**src/rtl/layernorm_post_norm_pkg.sv**
```systemverilog
// Shared constants and FSM state type for the layernorm post-normalisation stage.
package layernorm_pkg;

    localparam int DATA_W = 16;
    localparam int FRAC_W = 10;
    localparam int N_ELEM = 16;

    localparam logic [DATA_W-1:0] Q_ONE   = 16'h0400;
    localparam logic [DATA_W-1:0] SAT_MAX = 16'h7FFF;
    localparam logic [DATA_W-1:0] SAT_MIN = 16'h8000;

    typedef enum logic [1:0] {
        IDLE    = 2'd0,
        COMPUTE = 2'd1,
        DRAIN   = 2'd2,
        DONE    = 2'd3
    } ln_state_e;

endpackage

```
**src/rtl/layernorm_post_norm_if.sv**
```systemverilog
// Vector handshake bundle between the 1/sigma stage, this block and its consumer.
interface layernorm_post_norm_if #(
    parameter int N_ELEM = layernorm_pkg::N_ELEM,
    parameter int DATA_W = layernorm_pkg::DATA_W
);
    logic                     in_valid;
    logic                     in_ready;
    logic [DATA_W-1:0]        inv_sigma_in;
    logic [DATA_W-1:0]        mean_in;
    logic [N_ELEM*DATA_W-1:0] diff_vec_in;
    logic                     out_valid;
    logic [N_ELEM*DATA_W-1:0] y_vec_out;
    logic [DATA_W-1:0]        mean_out;

    modport master (
        output in_valid, inv_sigma_in, mean_in, diff_vec_in,
        input  in_ready, out_valid, y_vec_out, mean_out
    );

    modport slave (
        input  in_valid, inv_sigma_in, mean_in, diff_vec_in,
        output in_ready, out_valid, y_vec_out, mean_out
    );
endinterface

```
**src/rtl/layernorm_post_norm_mul.sv**
```systemverilog
// Q5.10 signed multiply: full product, round half up, arithmetic shift, saturate.
module q5_10_mul_sat
    import layernorm_pkg::*;
#(
    parameter int W = DATA_W,
    parameter int F = FRAC_W
) (
    input  logic signed [W-1:0] a_i,
    input  logic signed [W-1:0] b_i,
    output logic signed [W-1:0] p_o
);
    localparam logic signed [2*W-1:0] HALF = (2*W)'(1 << (F-1));
    localparam logic signed [2*W-1:0] MAXV = (2*W)'((1 << (W-1)) - 1);
    localparam logic signed [2*W-1:0] MINV = -MAXV - (2*W)'(1);

    logic signed [2*W-1:0] prod;
    logic signed [2*W-1:0] rnd;
    logic signed [2*W-1:0] shr;

    always_comb begin
        prod = a_i * b_i;
        rnd  = prod + HALF;
        shr  = rnd >>> F;
        if (shr > MAXV)
            p_o = {1'b0, {(W-1){1'b1}}};
        else if (shr < MINV)
            p_o = {1'b1, {(W-1){1'b0}}};
        else
            p_o = shr[W-1:0];
    end
endmodule

```
**src/rtl/layernorm_post_norm.sv**
```systemverilog
// Post-norm stage: y_i = gamma_i * (diff_i * inv_sigma) + beta_i over a 2-stage pipeline.
// Define LN_AFFINE_EN to build the gamma/beta register file and its write port.
module layernorm_post_norm
    import layernorm_pkg::*;
#(
    parameter int N_ELEM = layernorm_pkg::N_ELEM,
    parameter int DATA_W = layernorm_pkg::DATA_W,
    parameter int FRAC_W = layernorm_pkg::FRAC_W
) (
    input  logic clk,
    input  logic rst_n,
    layernorm_post_norm_if.slave bus
`ifdef LN_AFFINE_EN
    ,
    input  logic              param_we,
    input  logic              param_sel,
    input  logic [3:0]        param_addr,
    input  logic [DATA_W-1:0] param_wdata,
    output logic              param_err
`endif
);
    ln_state_e                       state_q;
    logic [3:0]                      cnt_q;
    logic                            drain_q;
    logic                            in_ready_q;
    logic                            out_valid_q;
    logic [DATA_W-1:0]               inv_q;
    logic [DATA_W-1:0]               mean_q;
    logic [DATA_W-1:0]               mean_out_q;
    logic [N_ELEM-1:0][DATA_W-1:0]   diff_q;
    logic [N_ELEM-1:0][DATA_W-1:0]   res_q;
    logic [N_ELEM-1:0][DATA_W-1:0]   y_q;

    logic                            v1_q;
    logic [3:0]                      idx1_q;
    logic signed [DATA_W-1:0]        n_q;
    logic signed [DATA_W-1:0]        n_d;
    logic signed [DATA_W-1:0]        y2_d;
    logic signed [DATA_W-1:0]        diff_sel;
    logic                            xfer;

    assign xfer     = bus.in_valid && in_ready_q;
    assign diff_sel = diff_q[cnt_q];

    assign bus.in_ready  = in_ready_q;
    assign bus.out_valid = out_valid_q;
    assign bus.y_vec_out = y_q;
    assign bus.mean_out  = mean_out_q;

    always_ff @(posedge clk or negedge rst_n) begin
        if (!rst_n) begin
            state_q     <= IDLE;
            cnt_q       <= '0;
            drain_q     <= 1'b0;
            in_ready_q  <= 1'b1;
            out_valid_q <= 1'b0;
            inv_q       <= '0;
            mean_q      <= '0;
            mean_out_q  <= '0;
            diff_q      <= '0;
            y_q         <= '0;
        end else begin
            out_valid_q <= 1'b0;
            case (state_q)
                IDLE, DONE: begin
                    if (xfer) begin
                        inv_q      <= bus.inv_sigma_in;
                        mean_q     <= bus.mean_in;
                        diff_q     <= bus.diff_vec_in;
                        cnt_q      <= '0;
                        in_ready_q <= 1'b0;
                        state_q    <= COMPUTE;
                    end else begin
                        state_q    <= IDLE;
                    end
                end
                COMPUTE: begin
                    if (cnt_q == 4'(N_ELEM-1)) begin
                        cnt_q   <= '0;
                        drain_q <= 1'b0;
                        state_q <= DRAIN;
                    end else begin
                        cnt_q   <= cnt_q + 4'd1;
                    end
                end
                DRAIN: begin
                    // Second drain cycle: the last element has just landed in res_q.
                    if (drain_q) begin
                        drain_q     <= 1'b0;
                        y_q         <= res_q;
                        mean_out_q  <= mean_q;
                        out_valid_q <= 1'b1;
                        in_ready_q  <= 1'b1;
                        state_q     <= DONE;
                    end else begin
                        drain_q     <= 1'b1;
                    end
                end
                default: begin
                    in_ready_q <= 1'b1;
                    state_q    <= IDLE;
                end
            endcase
        end
    end

    q5_10_mul_sat #(.W(DATA_W), .F(FRAC_W)) u_mul_norm (
        .a_i (diff_sel),
        .b_i (inv_q),
        .p_o (n_d)
    );

    always_ff @(posedge clk or negedge rst_n) begin
        if (!rst_n) begin
            v1_q   <= 1'b0;
            idx1_q <= '0;
            n_q    <= '0;
            res_q  <= '0;
        end else begin
            v1_q   <= (state_q == COMPUTE);
            idx1_q <= cnt_q;
            n_q    <= n_d;
            if (v1_q)
                res_q[idx1_q] <= y2_d;
        end
    end

`ifdef LN_AFFINE_EN
    logic [N_ELEM-1:0][DATA_W-1:0] gamma_q;
    logic [N_ELEM-1:0][DATA_W-1:0] beta_q;
    logic                          param_err_q;
    logic signed [DATA_W-1:0]      gn_d;
    logic signed [DATA_W-1:0]      beta_sel;
    logic signed [DATA_W:0]        sum_d;

    genvar gi;
    generate
        for (gi = 0; gi < N_ELEM; gi++) begin : g_param
            always_ff @(posedge clk or negedge rst_n) begin
                if (!rst_n) begin
                    gamma_q[gi] <= Q_ONE;
                    beta_q[gi]  <= '0;
                end else if (param_we && state_q == IDLE && param_addr == 4'(gi)) begin
                    if (param_sel)
                        beta_q[gi]  <= param_wdata;
                    else
                        gamma_q[gi] <= param_wdata;
                end
            end
        end
    endgenerate

    // Writes outside IDLE would race the pipeline, so they are dropped and flagged.
    always_ff @(posedge clk or negedge rst_n) begin
        if (!rst_n)
            param_err_q <= 1'b0;
        else if (param_we && state_q != IDLE)
            param_err_q <= 1'b1;
    end
    assign param_err = param_err_q;

    q5_10_mul_sat #(.W(DATA_W), .F(FRAC_W)) u_mul_gamma (
        .a_i (gamma_q[idx1_q]),
        .b_i (n_q),
        .p_o (gn_d)
    );

    assign beta_sel = beta_q[idx1_q];

    always_comb begin
        sum_d = {gn_d[DATA_W-1], gn_d} + {beta_sel[DATA_W-1], beta_sel};
        if (!sum_d[DATA_W] && sum_d[DATA_W-1])
            y2_d = SAT_MAX;
        else if (sum_d[DATA_W] && !sum_d[DATA_W-1])
            y2_d = SAT_MIN;
        else
            y2_d = sum_d[DATA_W-1:0];
    end
`else
    assign y2_d = n_q;
`endif

endmodule

```
**src/flat_wrapper.sv**
```systemverilog
// flat-port wrapper written by rule: the top's interface ports become plain ports
module layernorm_post_norm_flat import layernorm_pkg::*;
#(
    parameter int N_ELEM = layernorm_pkg::N_ELEM,
    parameter int DATA_W = layernorm_pkg::DATA_W,
    parameter int FRAC_W = layernorm_pkg::FRAC_W
)
  (clk, rst_n, bus_in_valid, bus_inv_sigma_in, bus_mean_in, bus_diff_vec_in, bus_in_ready, bus_out_valid, bus_y_vec_out, bus_mean_out);
  layernorm_post_norm_if #(.N_ELEM(N_ELEM), .DATA_W(DATA_W)) bus_i ();
  input  logic clk;
  input  logic rst_n;
  input wire logic [$bits(bus_i.in_valid)-1:0] bus_in_valid;
  input wire logic [$bits(bus_i.inv_sigma_in)-1:0] bus_inv_sigma_in;
  input wire logic [$bits(bus_i.mean_in)-1:0] bus_mean_in;
  input wire logic [$bits(bus_i.diff_vec_in)-1:0] bus_diff_vec_in;
  output wire logic [$bits(bus_i.in_ready)-1:0] bus_in_ready;
  output wire logic [$bits(bus_i.out_valid)-1:0] bus_out_valid;
  output wire logic [$bits(bus_i.y_vec_out)-1:0] bus_y_vec_out;
  output wire logic [$bits(bus_i.mean_out)-1:0] bus_mean_out;
  assign bus_i.in_valid = bus_in_valid;
  assign bus_i.inv_sigma_in = bus_inv_sigma_in;
  assign bus_i.mean_in = bus_mean_in;
  assign bus_i.diff_vec_in = bus_diff_vec_in;
  assign bus_in_ready = bus_i.in_ready;
  assign bus_out_valid = bus_i.out_valid;
  assign bus_y_vec_out = bus_i.y_vec_out;
  assign bus_mean_out = bus_i.mean_out;
  layernorm_post_norm #(.N_ELEM(N_ELEM), .DATA_W(DATA_W), .FRAC_W(FRAC_W)) u_core (.clk(clk), .rst_n(rst_n), .bus(bus_i));
endmodule
```
**config.mk**
```make
export PLATFORM = ihp-sg13g2
export DESIGN_NAME = layernorm_post_norm_flat
export DESIGN_NICKNAME = d
export VERILOG_FILES = /design/src/rtl/layernorm_post_norm_pkg.sv /design/src/rtl/layernorm_post_norm_if.sv /design/src/rtl/layernorm_post_norm_mul.sv /design/src/rtl/layernorm_post_norm.sv /design/src/flat_wrapper.sv
export SDC_FILE = /design/constraint.sdc
export NUM_CORES = 2
export LEC_CHECK = 0
export BUFFER_PORTS_ARGS = -buffer_cell sg13g2_buf_4
export CORE_MARGIN = 35
export CORE_UTILIZATION = 31
export CTS_CLUSTER_SIZE = 4
export DETAILED_ROUTE_END_ITERATION = 7
export PLACE_DENSITY = 0.47
export SLEW_MARGIN = 10
export SYNTH_ARGS = -nofsm -noshare
export SYNTH_HDL_FRONTEND = slang
export SYNTH_SLANG_ARGS = --single-unit
```
**constraint.sdc**
```tcl
create_clock -name clk -period 14.3 [get_ports clk]
set_clock_uncertainty 0.1 [all_clocks]
set_input_delay 2.145 -clock clk [delete_from_list [all_inputs] [get_ports clk]]
set_output_delay 2.145 -clock clk [all_outputs]
set_load 0.1 [all_outputs]
```
-- After elaboration in Yosys (flattened, before gate mapping)
Cells that the tools add are included.
- input bits: 291
- bits in registers: 846
- output and inout port bits: 274
- logic and storage cells: 109
- multipliers: 1
- $add $sub $neg: 2
- equality and inequality tests: 7
- $lt $le $gt $ge: 5
- muxes and demuxes: 22
- reduce and logical (&&, ||, !) cells: 13
- operator list (operator ; count):
    bitwise mux 256 bit ; 1
    binary-select mux 16 bit (select 4 bit) ; 1
    demux 16 bit (select 4 bit) ; 1
    2-to-1 mux 16 bit ; 4
    adder 32 x 11 -> 32 bit, second input constant ; 1
    multiplier 16 x 16 -> 32 bit ; 1
    > comparator 22 x 16 -> 1 bit, second input constant ; 1
    < comparator 22 x 16 -> 1 bit, second input constant ; 1
    < comparator 4 x 5 -> 1 bit, second input constant ; 2
    AND reduction 2 bit ; 5
    2-to-1 mux 4 bit ; 2
    case mux 4 bit (2 select lines) ; 1
    2-to-1 mux 1 bit ; 7
    inequality test 2 x 1 -> 1 bit, second input constant ; 3
    case mux 2 bit (3 select lines) ; 1
    nonzero test 2 bit ; 3
    adder 4 x 1 -> 4 bit, second input constant ; 1
    equality test 2 bit, second input constant ; 2
    equality test 4 bit, second input constant ; 1
    >= comparator 4 x 1 -> 1 bit, second input constant ; 1
    2-to-1 mux 2 bit ; 2
    case mux 1 bit (2 select lines) ; 2
    AND reduction 3 bit ; 1
    equality test 2 x 1 -> 1 bit, second input constant ; 1
    other kinds (3) ; 4

-- Longest topological paths before layout
- depth after elaboration: 7
- depth in mapped cells: 45
- depth with buffers taken out: 30

-- Modules after synthesis
A second synthesis with hierarchy kept.
- cells, all modules: 4450
- area total of the unflattened synthesis: 89817.7 µm²
- by module, submodules not included (module ; cells an instance ; sequential area each (µm²) ; area each (µm²) ; instances):
    layernorm_post_norm ; 1980 ; 41444.5 ; 64133.6 ; 1
    q5_10_mul_sat ; 2470 ; 0.0 ; 25684.1 ; 1

-- Worst setup path before layout
OpenSTA, ideal clock, no wires.
- path type: flip-flop to flip-flop
- from: register u_core.cnt_q[2]
- to: register u_core.n_q[9]
- slack: 9.377 ns
- period minus slack after synthesis: 4.923 ns
- stages on the path, launching flop included: 44
- data required time: 14.073 ns
- path buffers: 13
- library setup time: 0.127 ns
- arrival time: 4.696 ns
- cell sequence: dfrbpq_1 buf_16 buf_16 mux2_1 mux4_1 buf_4 and2_1 buf_2 a21o_1 buf_8 buf_8 a22oi_1 mux2_1 buf_2 and3_1 mux2_1 buf_1 nor4_1 (+8 left out) nand4_1 nand4_1 nand3_1 buf_4 a221oi_1 nor3_1 o21ai_1 a21o_2 buf_8 a221oi_1 nor3_2 o21ai_1 xor2_1 nand4_1 and2_1 buf_8 buf_16 o21ai_1
- cells in the longest elaborated chain, start to end: 7
- elaborated cells on any way between the ends: 8
- those cells by class: add/sub: 1; mul: 1; order compare: 2; mux: 4
- ends and longest elaborated chain (item ; line ; RTL):
    start, declared ; layernorm_post_norm.sv:23 ; logic [3:0] cnt_q;
    start signal, assigned ; layernorm_post_norm.sv:83 ; cnt_q <= cnt_q + 4'd1;
    binary-select mux 16 bit (select 4 bit) * ; layernorm_post_norm.sv:43 ; assign diff_sel = diff_q[cnt_q];
    2-to-1 mux 16 bit (implied by the code) * ; layernorm_post_norm.sv:43 ;
    multiplier 16 x 16 -> 32 bit * ; layernorm_post_norm_mul.sv:21 ; prod = a_i * b_i;
    adder 32 x 11 -> 32 bit * ; layernorm_post_norm_mul.sv:22 ; rnd = prod + HALF;
    < comparator 22 x 16 -> 1 bit ; layernorm_post_norm_mul.sv:26 ; else if (shr < MINV)
    2-to-1 mux 16 bit ; layernorm_post_norm_mul.sv:26 ;
    2-to-1 mux 16 bit * ; layernorm_post_norm_mul.sv:24 ; if (shr > MAXV)
    net u_core.n_d[9] ; layernorm_post_norm.sv:37 ; logic signed [DATA_W-1:0] n_d;
    end signal, assigned ; layernorm_post_norm.sv:122 ; n_q <= n_d;
    end, declared ; layernorm_post_norm.sv:36 ; logic signed [DATA_W-1:0] n_q;
The timed path passes the listed nets; every way through them passes the cells marked *. The select of a mux whose other input is x is not followed.
A chain may end at the register's enable or synchronous reset.

-- Worst setup path after layout
- from: register u_core.cnt_q[2]
- to: register u_core.n_q[3]
Same word-level chain as after synthesis.

==> metrics.md <==
| Metric | Value |
|---|---|
| Metal3 Track Usage GR | 15.5% |
| CTS Sinks | 846 |
| Crit path kind | reg2reg |
| Seq cells post-synth | 846 |
| Later-pin clock latency in the skew report | 480 ps |
| Initial Utilization | 31.3% |
| Flop2flop setup slack | 7140 ps |
| Clock transition at path regs | 20 ps |
| First-pass GRT wire length | 338,000 µm |
| CTS buffer count | 261 |
| Port Buffers | 564 |
| GRT Overall Usage | 8.20% |
| Achievable frequency | 0.140 GHz |
| Post-DP HPWL | 198,000 µm |
| Drt first pass iters | 5 |
| Hold buffers post-CTS | 0 |
| Worst slew margin | 59.9% |
| Nets | 5,845 |
| Multi-input gate area in the final layout | 42,700 µm² |
| Max Slew Vio Count | 0 |
| Post-synth cell types | 39 |
| Gpl congestion | 0.573 |
| PostCTS Resize Cnt | 0 |
| Setup Buffers After CTS | 0 |
| Crit path max fanout | 8 |
| Cells on worst reg2reg path | 38 |
| Largest net degree at the start of global routing | 17 |
| TNS Setup | 0 ps |
| Post-Route WL | 242,000 µm |
| Period utilisation layout | 50.1% |
| Reg area | 41,400 µm² |
| Hold Violations, Final | 0 |
| Most frequent cells after synthesis | 911 x mux2_1, 846 x dfrbpq_1, 374 x nand2_1 |
| Initial DRC Count | 1,655 |
| Most used cell, CP | buf_1 |
| CP required | 14,510 ps |
| Synth Flop Type | dfrbpq_1 |
| Fin crit period | 7160 ps |
| Register area share after synthesis | 46.3% |
| Area grow syn2layout | 21.3% |
| TritonCTS clock tree | built |
| Arrival time of the worst setup path | 7370 ps |
| Tap cells | 0 |
| HP Class | reg2reg |
| Reg2Reg Launch Point | u_core.cnt_q[2] |
| Slowest stage delay, CP | 390 ps |
| Syn Nets | 5,042 |
| Layout cell share with drive strength beyond 1 | 15.6% |
| Status | finished, violations left |
| Worst setup endpoint | u_core.n_q[3] |
| Reg2reg end | u_core.n_q[3] |
| Die area | 369,000 µm² |
| Mapped Area | 89,500 µm² |
| Yosys top cell by area | dfrbpq_1 |
| MaxCap Viol Count | 0 |
| Mean Syn Cell Area | 18.8 µm² |
| Io pins | 565 |
| Final ANT Viol Nets | 0 |
| Metal4 Usage GRT | 0.121% |
| Startpoint types | flip-flop |
| Gr busiest metal | Metal2 |
| GR Util Metal2 | 17.2% |
| Most frequent cell after synthesis | mux2_1 |
| Final setup fails | 0 |
| Worst Setup End Kind | flip-flop |
| Largest cells by area after synthesis | dfrbpq_1 46%, mux2_1 18%, xnor2_1 5.9% |
| Crit. Startpoint | u_core.cnt_q[2] |
| Synth warn | 1 |
| Synth Instances | 4,751 |
| Yosys top cell area share | 46.3% |
| Initial antenna violation count | 2 |
| Filler cell count | 17,400 |
| DRC viols | 0 |
| CP max stage cell | a221oi_1 |
| Slew @ Worst Pin | 1010 ps |
| Root Buffer | buf_16 |
| Via density | 6.53 |
| CORE AREA | 286,000 µm² |
| Maximum clock insertion buffer count | 4 |
| Htree depth | 5 |
| Grt total ovfl | 0 |
| Site row count | 141 |
| Die extent in y | 607 µm |
| Number of global-route vias before repair | 39,200 |
| Die width | 607 µm |
| Unrepaired setup endpoints after global routing | false |
| Max-fanout violation count | 1 |
| Failing checks | fanout limit |
| Wire per inst | 43.4 µm |
| Vias | 36,400 |
[layer usage]
layer   vias to the layer above  wire length, µm  part of all wire (%)
Metal2                    17100           113000                    47
Metal1                    18700                -                     -
Metal3                      541           124000                    51
Metal5                        -              285                  0.12
Metal4                       19             4120                   1.7
[critical path: cells and delay by family (launching register included)]
| family | cells | cell delay, ps |
|---|---|---|
| mux | 3 | 590 |
| simple gates | 10 | 1380 |
| buf+inv | 8 | 1900 |
| compound gates | 14 | 2330 |
| xor+xnor | 3 | 490 |
| flops | 1 | 240 |
[flip-flops by register name, indices dropped and copies added, names as in the netlist, 2 cells and up]
| name | count |
|---|---|
| u_core.bus.y_vec_out | 256 |
| u_core.diff_q | 256 |
| u_core.res_q | 256 |
| u_core.bus.mean_out | 16 |
| u_core.inv_q | 16 |
| u_core.mean_q | 16 |
| u_core.n_q | 16 |
| u_core.cnt_q | 4 |
| u_core.idx1_q | 4 |
| u_core.state_q | 2 |
[layout make-up]
class / count / share of cell area [%]
multi-input cells: 3324 / 39.3
flip-flops and latches: 846 / 38.2
clock buffers: 273 / 11.4
repair buffers: 1034 / 10.7
inverters: 87 / 0.439
clock inverters: 1 / 0.00668
diodes: 1 / 0.00501
[layout by cell type (no fill, tap or decap), types with 5 or more instances in the layout]
| cell | instances |
|---|---|
| mux2_1 | 911 |
| dfrbpq_1 | 846 |
| buf_4 | 564 |
| buf_1 | 470 |
| nand2_1 | 374 |
| xnor2_1 | 365 |
| o21ai_1 | 292 |
| buf_16 | 273 |
| nor2_1 | 241 |
| a21oi_1 | 180 |
| xor2_1 | 122 |
| and2_1 | 87 |
| nand3_1 | 86 |
| inv_1 | 85 |
| a21o_1 | 83 |
| or2_1 | 64 |
| a22oi_1 | 62 |
| nor2b_1 | 62 |
| nor3_1 | 58 |
| a221oi_1 | 53 |
| nand2b_1 | 52 |
| mux4_1 | 46 |
| nand4_1 | 42 |
| and3_1 | 33 |
| or3_1 | 21 |
| nor4_1 | 20 |
| or4_1 | 19 |
| and4_1 | 16 |
| nand2_2 | 7 |
| nor2_2 | 6 |
| nand3b_1 | 6 |
| nor4_2 | 5 |
[logic make-up (layout without fill, tap and decap cells)]
family	after synthesis	count (layout)	share of synthesized area [%]
other	0	1	0
and+or+nand+nor	1205	1205	11.7
buffers and inverters	581	1395	6.05
muxes	957	957	20.4
xor gates and xnor gates	487	487	7.90
DFF	846	846	46.3
AOI/OAI and AO/OA	675	675	7.65
[stage by stage]
| stage | instances | hold WS (ps) | setup slack [ps] | cell area (µm²) | util [%] |
|---|---|---|---|---|---|
| 2_1_floorplan | 4751 | 112 | 9380 | 89500 | - |
| 3_3_place_gp | 5291 | 192 | 7190 | 96200 | 33.6 |
| 3_5_place_dp | 5291 | 203 | 7120 | 96200 | 33.6 |
| 4_1_cts | 5565 | 183 | 7100 | 109000 | 37.9 |
| 5_1_grt | 5565 | 160 | 6500 | 109000 | 37.9 |
| 6_report | 5566 | 204 | 7140 | 109000 | 37.9 |
[how the worst min path moves through the flow]
stage,from,to,cells after the start
after global placement,u_core.state_q[0],u_core.drain_q,1
final,u_core.res_q[130],u_core.bus.y_vec_out[130],1
after floorplan,u_core.cnt_q[0],u_core.idx1_q[0],0
after detailed placement,u_core.res_q[31],u_core.bus.y_vec_out[31],1
after CTS,u_core.res_q[253],u_core.bus.y_vec_out[253],1
after global routing,u_core.res_q[235],u_core.bus.y_vec_out[235],1
Power is not shown: default switching activity piles up to over one toggle a cycle in this logic, so the estimate is an artifact.
